[src/rtl/shader_program_loader.sv]
`default_nettype none
// ============================================================================
// Module   : shader_program_loader
// Purpose  : Upstream feeder for shader_memory. Takes decoded SPI bytes,
//            queues instruction (data) bytes in a FIFO, and replays exactly
//            NUM_INSTR of them to shader_memory as one uninterrupted burst
//            that may only start during vertical blanking, so the program
//            never changes mid-frame. Command bytes drive a small user
//            register file and the arm/clear controls.
// Ports    : clk_i, rst_ni        clock, synchronous active-low reset
//            byte_i, byte_valid_i SPI byte and its one-cycle strobe
//            mode_i               0 = command byte, 1 = instruction byte
//            vblank_i             vertical blanking window
//            memory_instr_o       instruction presented to shader_memory
//            memory_shift_o       shift strobe (high during the burst)
//            memory_load_o        load strobe (high during the burst)
//            registers_o          user registers, reg n at [n*REG_SIZE +: REG_SIZE]
//            busy_o               burst in progress
//            armed_o              load requested, waiting for vblank/data
//            overflow_o           sticky, an instruction byte was dropped
//            program_done_o       one-cycle pulse after a burst
// Revision : 1.0 - initial release
// ============================================================================
module shader_program_loader #(
  parameter int NUM_INSTR  = 12,
  parameter int FIFO_DEPTH = 16,
  parameter int NUM_REGS   = 2,
  parameter int REG_SIZE   = 8
) (
  input  logic                         clk_i,
  input  logic                         rst_ni,
  input  logic [7:0]                   byte_i,
  input  logic                         byte_valid_i,
  input  logic                         mode_i,
  input  logic                         vblank_i,
  output logic [7:0]                   memory_instr_o,
  output logic                         memory_shift_o,
  output logic                         memory_load_o,
  output logic [NUM_REGS*REG_SIZE-1:0] registers_o,
  output logic                         busy_o,
  output logic                         armed_o,
  output logic                         overflow_o,
  output logic                         program_done_o
);

  localparam int PTR_W  = $clog2(FIFO_DEPTH);
  localparam int CNT_W  = PTR_W + 1;
  localparam int BEAT_W = (NUM_INSTR > 1) ? $clog2(NUM_INSTR) : 1;

  localparam logic [7:0]        CMD_CLEAR = 8'h80;
  localparam logic [7:0]        CMD_ARM   = 8'hC0;
  localparam logic [CNT_W-1:0]  C_DEPTH   = CNT_W'(FIFO_DEPTH);
  localparam logic [CNT_W-1:0]  C_NINSTR  = CNT_W'(NUM_INSTR);
  localparam logic [BEAT_W-1:0] C_LAST    = BEAT_W'(NUM_INSTR - 1);

  typedef enum logic [1:0] {
    ST_IDLE = 2'd0,
    ST_LOAD = 2'd1,
    ST_DONE = 2'd2
  } state_t;

  state_t                       state_q, state_d;
  logic [7:0]                   fifo_mem_q [FIFO_DEPTH];
  logic [7:0]                   fifo_mem_d [FIFO_DEPTH];
  logic [PTR_W-1:0]             wr_ptr_q, wr_ptr_d;
  logic [PTR_W-1:0]             rd_ptr_q, rd_ptr_d;
  logic [CNT_W-1:0]             count_q, count_d;
  logic [BEAT_W-1:0]            beat_q, beat_d;
  logic                         armed_q, armed_d;
  logic                         overflow_q, overflow_d;
  logic                         reg_pend_q, reg_pend_d;
  logic [5:0]                   reg_idx_q, reg_idx_d;
  logic [NUM_REGS*REG_SIZE-1:0] registers_q, registers_d;
  logic [7:0]                   instr_q, instr_d;
  logic                         strobe_q, strobe_d;
  logic                         done_q, done_d;

  logic is_data;
  logic is_cmd;
  logic fifo_full;
  logic start;
  logic push;
  logic pop;

  always_comb begin
    state_d     = state_q;
    fifo_mem_d  = fifo_mem_q;
    wr_ptr_d    = wr_ptr_q;
    rd_ptr_d    = rd_ptr_q;
    count_d     = count_q;
    beat_d      = beat_q;
    armed_d     = armed_q;
    overflow_d  = overflow_q;
    reg_pend_d  = reg_pend_q;
    reg_idx_d   = reg_idx_q;
    registers_d = registers_q;
    instr_d     = instr_q;
    strobe_d    = 1'b0;
    done_d      = 1'b0;

    is_data   = byte_valid_i & mode_i;
    is_cmd    = byte_valid_i & ~mode_i;
    // Full is judged on the count before this cycle's pop.
    fifo_full = (count_q == C_DEPTH);
    start     = (state_q == ST_IDLE) & armed_q & vblank_i & (count_q >= C_NINSTR);
    // The first beat is popped on the transition edge so the head shows up
    // registered together with the strobes on the first LOAD cycle.
    pop       = start | ((state_q == ST_LOAD) & (beat_q != C_LAST));
    push      = is_data & ~fifo_full;

    case (state_q)
      ST_IDLE: begin
        if (start) begin
          state_d  = ST_LOAD;
          strobe_d = 1'b1;
          beat_d   = '0;
          armed_d  = 1'b0;
        end
      end
      ST_LOAD: begin
        if (beat_q != C_LAST) begin
          beat_d   = beat_q + BEAT_W'(1);
          strobe_d = 1'b1;
        end else begin
          state_d = ST_DONE;
          done_d  = 1'b1;
        end
      end
      ST_DONE: begin
        state_d = ST_IDLE;
      end
      default: begin
        state_d = ST_IDLE;
      end
    endcase

    if (pop) begin
      instr_d  = fifo_mem_q[rd_ptr_q];
      rd_ptr_d = rd_ptr_q + PTR_W'(1);
    end
    if (push) begin
      fifo_mem_d[wr_ptr_q] = byte_i;
      wr_ptr_d             = wr_ptr_q + PTR_W'(1);
    end
    if (push && !pop) begin
      count_d = count_q + CNT_W'(1);
    end else if (pop && !push) begin
      count_d = count_q - CNT_W'(1);
    end

    if (is_data) begin
      // An instruction byte aborts any half-finished register write.
      reg_pend_d = 1'b0;
      if (fifo_full) begin
        overflow_d = 1'b1;
      end
    end

    if (is_cmd) begin
      if (reg_pend_q) begin
        reg_pend_d = 1'b0;
        for (int n = 0; n < NUM_REGS; n++) begin
          if (reg_idx_q == 6'(n)) begin
            registers_d[n*REG_SIZE +: REG_SIZE] = REG_SIZE'(byte_i);
          end
        end
      end else if (byte_i[7:6] == 2'b01) begin
        reg_pend_d = 1'b1;
        reg_idx_d  = byte_i[5:0];
      end else if (byte_i == CMD_CLEAR) begin
        // No pop can be in flight here: the flush is blocked both during the
        // burst and on the edge that launches it.
        if (!strobe_q && !start) begin
          wr_ptr_d   = '0;
          rd_ptr_d   = '0;
          count_d    = '0;
          overflow_d = 1'b0;
          armed_d    = 1'b0;
        end
      end else if (byte_i == CMD_ARM) begin
        armed_d = 1'b1;
      end
    end
  end

  always_ff @(posedge clk_i) begin
    if (!rst_ni) begin
      state_q     <= ST_IDLE;
      for (int i = 0; i < FIFO_DEPTH; i++) begin
        fifo_mem_q[i] <= '0;
      end
      wr_ptr_q    <= '0;
      rd_ptr_q    <= '0;
      count_q     <= '0;
      beat_q      <= '0;
      armed_q     <= 1'b0;
      overflow_q  <= 1'b0;
      reg_pend_q  <= 1'b0;
      reg_idx_q   <= '0;
      registers_q <= '0;
      instr_q     <= '0;
      strobe_q    <= 1'b0;
      done_q      <= 1'b0;
    end else begin
      state_q     <= state_d;
      fifo_mem_q  <= fifo_mem_d;
      wr_ptr_q    <= wr_ptr_d;
      rd_ptr_q    <= rd_ptr_d;
      count_q     <= count_d;
      beat_q      <= beat_d;
      armed_q     <= armed_d;
      overflow_q  <= overflow_d;
      reg_pend_q  <= reg_pend_d;
      reg_idx_q   <= reg_idx_d;
      registers_q <= registers_d;
      instr_q     <= instr_d;
      strobe_q    <= strobe_d;
      done_q      <= done_d;
    end
  end

  assign memory_instr_o = instr_q;
  assign memory_shift_o = strobe_q;
  assign memory_load_o  = strobe_q;
  assign busy_o         = strobe_q;
  assign registers_o    = registers_q;
  assign armed_o        = armed_q;
  assign overflow_o     = overflow_q;
  assign program_done_o = done_q;

endmodule
`default_nettype wire

[config.mk]
export PLATFORM = asap7
export DESIGN_NAME = shader_program_loader
export DESIGN_NICKNAME = d
export VERILOG_FILES = /design/src/rtl/shader_program_loader.sv
export SDC_FILE = /design/constraint.sdc
export NUM_CORES = 1
export LEC_CHECK = 0
export BUFFER_PORTS_ARGS = -buffer_cell BUFx2_ASAP7_75t_R
export CAP_MARGIN = 25
export CORE_MARGIN = 1
export CORE_UTILIZATION = 45
export CORNER = TC
export DETAILED_ROUTE_END_ITERATION = 12
export PLACE_DENSITY = 0.66
export SYNTH_ARGS = -nofsm -noshare
export SYNTH_HDL_FRONTEND = slang
export SYNTH_SLANG_ARGS = --single-unit
[constraint.sdc]
# times in ps, capacitances in fF
create_clock -name clk_i -period 405 [get_ports clk_i]
set_input_delay 40.5 -clock clk_i [delete_from_list [all_inputs] [get_ports clk_i]]
set_output_delay 40.5 -clock clk_i [all_outputs]
set_load 0.5 [all_outputs]
After elaboration in Yosys (flattened, before gate mapping) --
Index checks and enable logic that the tools add are counted.
Storage, ports and cells: bits in registers 182, logic and storage cells 133
Cells by class: $add $sub $neg 5, $lt $le $gt $ge 4, equal/unequal tests 10, mux-type cells 54, bitwise operators 13, reductions and logical operators 17
Operators by type and width (count):
- $bwmux 128 | 1
- $mux 4 | 14
- $mux 5 | 7
- $bmux 8 s4 | 1
- $demux 8 s4 | 1
- $mux 8 | 3
- $mux 1 | 22
- $eq 8x8->1 const B | 2
- $add 4x1->4 const B | 3
- $reduce_and 3->1 | 4
- $ge 5x5->1 const B | 2
- $not 4->5 | 2
- $pmux 4 s2 | 1
- $and 1x1->1 | 7
- $eq 6x1->1 const B | 1
- $logic_not 6->1 | 1
- $add 5x1->5 const B | 1
- $eq 5x5->1 const B | 1
- $ge 5x4->1 const B | 1
- $lt 5x1->1 const B | 1
- $sub 5x1->5 const B | 1
- $eq 2x1->1 const B | 2
- $logic_and 1x1->1 | 4
- $logic_not 1->1 | 4
- 11 further kinds | 16

Longest topological paths before layout --
Gate-level depths: netlist (run 1).
depth in word-level cells 13, depth in mapped cells 8

Worst setup path before layout (run 1) --
Ideal clock, no wire load.
path kind flip-flop to flip-flop, from reg count_q[1], to reg fifo_mem_q[7] (netlist name), setup time 20.1 ps, arrival 286.4 ps, data required time 384.9 ps, slack 98.4 ps, stages on the path, launching flop included 9, clock period less this slack 306.6 ps, cell sequence DFFHQNx1 -> AND4x2 -> AO21x2 -> OR4x2 -> OR2x2 -> BUFx12f -> BUFx12f -> NAND2x1 -> OA211x2
On the way: word-level cells in the longest chain between the ends 3
Ends and longest elaborated chain:
- from (decl) | line 67 | logic [CNT_W-1:0] count_q, count_d;
- from (signal assigned) | line 209 | count_q <= count_d;
- $eq 5x5->1 | line 104 | fifo_full = (count_q == C_DEPTH);
- $not 1->1 | line 109 | push = is_data & ~fifo_full;
- $and 1x1->1 | line 109
- to (signal assigned) | line 206 | fifo_mem_q <= fifo_mem_d;
- to (decl) | line 63 | logic [7:0] fifo_mem_q [FIFO_DEPTH];
No other way between the ends. A chain may end at the register's enable or synchronous reset.

Worst setup path after layout (run 1) --
from reg count_q[1], to reg fifo_mem_q[85] (netlist name)
The elaborated chain is that of the path after synthesis.

==> out/results.ini, run 1 <==
[die]
ios=43
dieArea_um2=352.3
start_util_pct=45.90
rows=61
die_w_um=18.77
core_area_um2=275.7
die_h_um=18.77

[sta]
tightest_slew_ps=151.0
grt_setup_unrepaired=false
fin_worst_skew_ps=8.325
max_freq_mhz=2951
max_slew_margin_pct=52.82
maxSlewViolCount=0
finalHoldViolCount=0
post-route-min-period_ps=338.8
setup_violations=0
finalSetupTns_ps=0
worst_hold_slack_ps=6.545
post-route-period-util_pct=83.67

[critical_path]
reg2reg_depth=6
r2r_end=fifo_mem_q[85]
cp.arrival_ps=417
required_ps=483
worstSetupPathType=reg -> reg
r2r-start=count_q[1]
cp_num_buf_inv=0
crit_fanout=17
endpoint_kind=flop
slowest_stage=DFFHQNx1
crit_path_start_kind=flop
r2r_slack_ps=66
cpMostUsedCell=NAND2x1
critPathTopFamily=simple AND/OR/NAND/NOR gates
path_cells=AND4x2 > AO21x2 > NOR2x2 > NAND2x1 > NAND2x1 > OA211x2
max_stage_delay_ps=70

[clock_tree]
cts_buffers=17
cts.path.max_buffers=2
cts_sinks=182
h-tree-depth=4
worstSkewPairLatency_ps=89
ctsResizeCount=0
cts_tree=done
cts-root-buf=BUFx4
cts.clk_slew.worst_paths_ps=18

[route]
dr.pass1.iters=4
ant_nets=0
drt_iter0_markers=248
drcViolationCount=0
viasPerCell=7.941
num_vias=8521
wl_mm=2.516
wl_per_cell_um=2.345

[min_path]
min_path_cells=4
worstHoldEndpoint=reg_pend_q
hp-start=byte_valid_i
hold_path.class=in -> reg

[placement]
gp_congestion=0.5733
io_buffers=42
dp_cells=1039
place_hpwl_mm=1.530

[global_route]
track_usage_pct=8.720
grt_pass1_wl_mm=3.872
grt_pass1_vias=7356
grt_overflow=0
grt_max_degree=122

[layout]
diodes=0
fillers=1304
drive_gt1_share_pct=38.59
nets=951
fin_cells=1073
area_growth_pct=5.058
post-route-util_pct=48.22

[logic_synthesis]
synth_area_um2=126.6
ys_ff_latch=182
async_flop_share_pct=0
synth_warnings=1
synth_flop_cell=DFFHQNx1
postSynthAreaPerCell_um2=0.1316
seq_area_frac_synth_pct=41.94
synthesis.nets=975
synth_cells=962
yosysUniqueCellTypes=34

[pwr]
power.leakage_nw=133.9
pwr_density_cell_nw_per_um2=7979
ir_drop_mv=2.839
total_power_w=0.001061

[flow_run]
timing.max_cap.violations=0

[run_status]
status=finished clean

==> cells in the mapped netlist, types with 2 or more instances <==
cell type	count	area, µm²
OA211x2	188	21.93
DFFHQNx1	182	53.07
NAND2x1	168	14.70
INVx1	86	3.762
BUFx2	71	5.176
AO21x1	58	5.074
AND2x2	53	4.636
OR3x1	20	1.750
BUFx3	16	1.400
OA21x2	16	1.633
OR4x1	12	1.225
AND3x1	9	0.7873
AO221x1	9	1.312
XNOR2x2	9	1.443
BUFx6f	7	1.021
AOI221x1	6	1.225
OAI21x1	6	0.6998
AND4x1	5	0.5103
OR5x1	5	0.5832
AO32x1	4	0.4666
NOR2x1	4	0.3499
AND4x2	3	0.3499
AOI21x1	3	0.3499
AOI22x1	3	0.4374
BUFx12f	3	0.7873
OR2x2	3	0.2624
OR4x2	3	0.3499
AND5x1	2	0.2333
AO22x1	2	0.2624
BUFx4f	2	0.2333
==> tightest hold or removal path: stages <==
cell and delay (ps):
BUFx2 13, BUFx2 23, OAI21x1 10, AND2x2 19
==> where the power goes <==
group | internal [W] | switching [W] | leakage [nW] | total, W
clock network | 0.000225 | 0.000242 | 8.09 | 0.000467
logic | 0.0000205 | 0.0000304 | 85.8 | 0.0000510
registers | 0.000538 | 0.00000472 | 40.0 | 0.000543
total | 0.000783 | 0.000277 | 134 | 0.00106
==> per-layer routing <==
| metal | track usage (%) | wire, µm | vias up |
|---|---|---|---|
| M7 | 0 | 0 | - |
| M6 | 0 | 0 | 0 |
| M5 | 2.049 | 50 | 0 |
| M4 | 1.970 | 198 | 43 |
| M3 | 16.61 | 1181 | 414 |
| M2 | 22.07 | 1086 | 4775 |
| M1 | - | - | 3289 |
==> cells by family (layout without fill, tap and decap cells) <==
| family | count (synthesis) | after routing | synth area share, % |
|---|---|---|---|
| DFF | 182 | 182 | 41.94 |
| xor gates and xnor gates | 9 | 9 | 1.141 |
| AOI/OAI and AO/OA | 297 | 297 | 26.58 |
| and+or+nand+nor | 289 | 289 | 20.56 |
| buffers and inverters | 185 | 174 | 9.781 |
==> state kept, by name, summed over array words and instances, names as in the netlist <==
name / count
beat_q: 4
memory_instr_o: 8
program_done_o: 1
rd_ptr_q: 4
armed_o: 1
reg_pend_q: 1
registers_o: 16
state_q: 2
reg_idx_q: 6
busy_o: 1
overflow_o: 1
wr_ptr_q: 4
fifo_mem_q: 128
count_q: 5
==> cell type report <==
cell class	instances	area [µm²]	share of cell area (%)
multi-input cells	595	61.10	45.96
repair buffers	56	4.505	3.389
clock inverters	14	3.120	2.347
flip-flops and latches	182	53.10	39.94
inverters	86	3.762	2.829
clock buffers	18	3.805	2.862
well taps	122	3.558	2.676
==> metrics by stage <==
step	setup WS, ps	instance area [µm²]
final	66.15	133.0
after floorplan	98.44	126.6
after global placement	74.96	125.9
after detailed placement	74.62	125.9
after global routing	53.63	133.0
after CTS	69.79	133.0
==> how the worst max path moves through the flow <==
stage	startpoint	cells after the start	endpoint	slack [ps]
finish	count_q[1]	6	fifo_mem_q[85]	66
global route	count_q[1]	6	fifo_mem_q[85]	54
CTS	count_q[1]	5	fifo_mem_q[46]	70
detailed placement	count_q[1]	5	fifo_mem_q[10]	75
global placement	count_q[1]	5	fifo_mem_q[73]	75
floorplan	count_q[1]	8	fifo_mem_q[7]	98
==> layout by cell type, fill, tap and decap left out, types with 6 or more instances in the layout <==
cell        n
AND2x2     53
AND3x1      9
AO21x1     58
AO221x1     9
AOI221x1    6
BUFx10     18
BUFx2      43
BUFx3      11
DFFHQNx1  181
INVx1      86
NAND2x1   168
OA211x2   188
OA21x2     16
OAI21x1     6
OR3x1      20
OR4x1      12
XNOR2x2     9
==> timing repair <==
action                                 4_1_cts  5_1_grt
hold buffers                                 2        0
setup buffers                                0        0
endpoints found under the hold margin        2        0
Power figures use the tool's default switching activity.
==> inputs of run 2 (changes only) <==
- clock period: 405 -> 350 ps (I/O delays scaled with it)
==> run 2 against run 1 <==
  * Design area up 0.99%
  * First-iteration DRC count grew 19%
  * Clock skew increased by 1.8 ps
==> out/results.ini, run 2 (synthesized netlist as in run 1, its figures left out) <==
[critical_path]
cpMostUsedCell=NAND2x1
max_stage_delay_ps=71  ; +2 ps
critPathTopFamily=simple AND/OR/NAND/NOR gates
crit_fanout=13  ; -4
crit_path_start_kind=flop
worstSetupPathType=reg -> reg
endpoint_kind=flop
required_ps=427  ; -57 ps
path_cells=AND4x2 > AO21x2 > NOR2x2 > NAND2x1 > NAND2x1 > OA211x2
cp_num_buf_inv=0  ; unchanged
slowest_stage=DFFHQNx1
cp.arrival_ps=409  ; -8 ps

[pwr]
switchingPower_w=0.0003087  ; +11%
internal_power_w=0.0009106  ; +16%
pwr_density_cell_nw_per_um2=9083  ; +14%
sw_frac_of_total_pct=25.32  ; -0.83 points
p_comb_share_pct=5.1  ; +0.3 points
power.leakage_nw=137.4  ; +2.6%
seqPwrFrac_pct=51.4  ; +0.3 points
total_power_w=0.001220  ; +15%
pwr-share-clk_pct=43.5  ; -0.6 points
ir_drop_mv=2.952  ; +4.0%

[sta]
grt_setup_unrepaired=false
finalHoldViolCount=0  ; unchanged
post-route-min-period_ps=332.8  ; -6.031 ps
worst_hold_slack_ps=8.139  ; +1.595 ps
max_freq_mhz=3005  ; +1.8%
finalSetupTns_ps=0  ; unchanged
max_slew_margin_pct=60.52  ; +7.7 points
maxSlewViolCount=0  ; unchanged
tightest_slew_ps=126.3  ; -24.63 ps
setup_violations=0  ; unchanged
fin_worst_skew_ps=10.08  ; +1.757 ps
post-route-period-util_pct=95.09  ; +11 points

[route]
wl_per_cell_um=2.294  ; -2.2%
drcViolationCount=0  ; unchanged
wl_m3_mm=1.182  ; about the same
num_vias=8550  ; +0.34%
ant_nets=0  ; unchanged
wl_mm=2.512  ; -0.16%
drt_iter0_markers=295  ; +19%
route.m4.wl_um=252  ; +27%
viasPerCell=7.808  ; -1.7%
dr.pass1.iters=4  ; unchanged
route.layer.m2.wl_mm=1.029  ; -5.2%

[die]
start_util_pct=45.90  ; unchanged
ios=43  ; unchanged
die_w_um=18.77  ; unchanged
rows=61  ; unchanged
core_area_um2=275.7  ; unchanged
die_h_um=18.77  ; unchanged
dieArea_um2=352.3  ; unchanged

[global_route]
track_usage_pct=8.798  ; +0.077 points
grt_pass1_vias=7461  ; +1.4%
grt_overflow=0  ; unchanged
grt_max_degree=88  ; -28%
grt_pass1_wl_mm=3.906  ; +0.88%

[layout]
fin_cells=1095  ; +2.1%
layout_common_cells=188 x OA211x2, 181 x DFFHQNx1, 168 x NAND2x1
area_growth_pct=6.095
largest_reg_flops=128  ; unchanged
diodes=0  ; unchanged
mostFrequentLayoutCell=OA211x2
drive_gt1_share_pct=39.98  ; +1.4 points
regMostFlops=fifo_mem_q
nets=973  ; +2.3%

[run_status]
status=finished clean

[clock_tree]
ctsResizeCount=0  ; unchanged
cts.clk_slew.worst_paths_ps=21  ; +3 ps
cts.path.max_buffers=2  ; unchanged
cts_tree=done
h-tree-depth=4  ; unchanged
ctsHoldBuffers=5  ; +3
cts-root-buf=BUFx4
cts_buffers=17  ; unchanged
cts_sinks=182  ; unchanged
worstSkewPairLatency_ps=90  ; about the same
postCtsSetupRepairBufs=0  ; unchanged

[min_path]
hold_path.class=in -> reg

[placement]
gp_congestion=0.5866  ; +2.3%
io_buffers=42  ; unchanged
place_hpwl_mm=1.567  ; +2.4%
dp_cells=1058  ; +1.8%

[flow_run]
timing.max_cap.violations=0  ; unchanged

## run 2: cell count changes in the layout (fill, tap and decap cells not counted), sizes merged
cell,before,now
INV,93,94
BUF,74,98
CKINVDC,7,4
## run 2: worst reg2reg max path: cells and delay by family, from the launching register on
kind,cells,stage delay (ps)
and+or+nand+nor,4,168
DFF,1,71
AOI/OAI and AO/OA,2,84
## run 2: final cells by class
class | count | area (µm²)
Inverter | 86 | 3.762
Tap cell | 122 | 3.558
Timing Repair Buffer | 78 | 6.444
Clock buffer | 20 | 3.995
Fill cell | 1351 | 141.4
Multi-Input combinational cell | 595 | 61.10
Sequential cell | 182 | 53.10
Clock inverter | 12 | 2.304
## run 2: worst paths after layout
path / depth (start not counted) / slack, ps / from / to
hold / removal: 2 / 8 / rst_ni / state_q[1]
hold reg to reg: 2 / 62 / state_q[0] / state_q[1]
setup / recovery: 6 / 17 / count_q[1] / fifo_mem_q[80]
setup reg to reg: 6 / 17 / count_q[1] / fifo_mem_q[80]
## run 2: metrics by stage
stage	instance area [µm²]	util, %	worst slack (ps)
2_1_floorplan	126.6	-	43.44
3_3_place_gp	127.6	46.28	30.27
3_5_place_dp	127.6	46.28	26.03
4_1_cts	134.3	48.70	21.14
5_1_grt	134.3	48.70	4.847
6_report	134.3	48.70	17.18
## run 2: layer usage
| metal | share of wire (%) | track usage, % |
|---|---|---|
| M7 | 0 | 0 |
| M6 | 0 | 0 |
| M5 | 1.9 | 1.908 |
| M4 | 10 | 2.915 |
| M3 | 47 | 16.72 |
| M2 | 41 | 21.61 |
## run 2: power groups by stage
stage / sequential (W) / combinational [W] / clock (W)
global route: 0.000627 / 0.0000653 / 0.000551
detailed placement: 0.000651 / 0.0000611 / 0
floorplan: 0.000650 / 0.0000530 / 0
global placement: 0.000651 / 0.0000613 / 0
finish: 0.000627 / 0.0000621 / 0.000530
CTS: 0.000628 / 0.0000622 / 0.000535
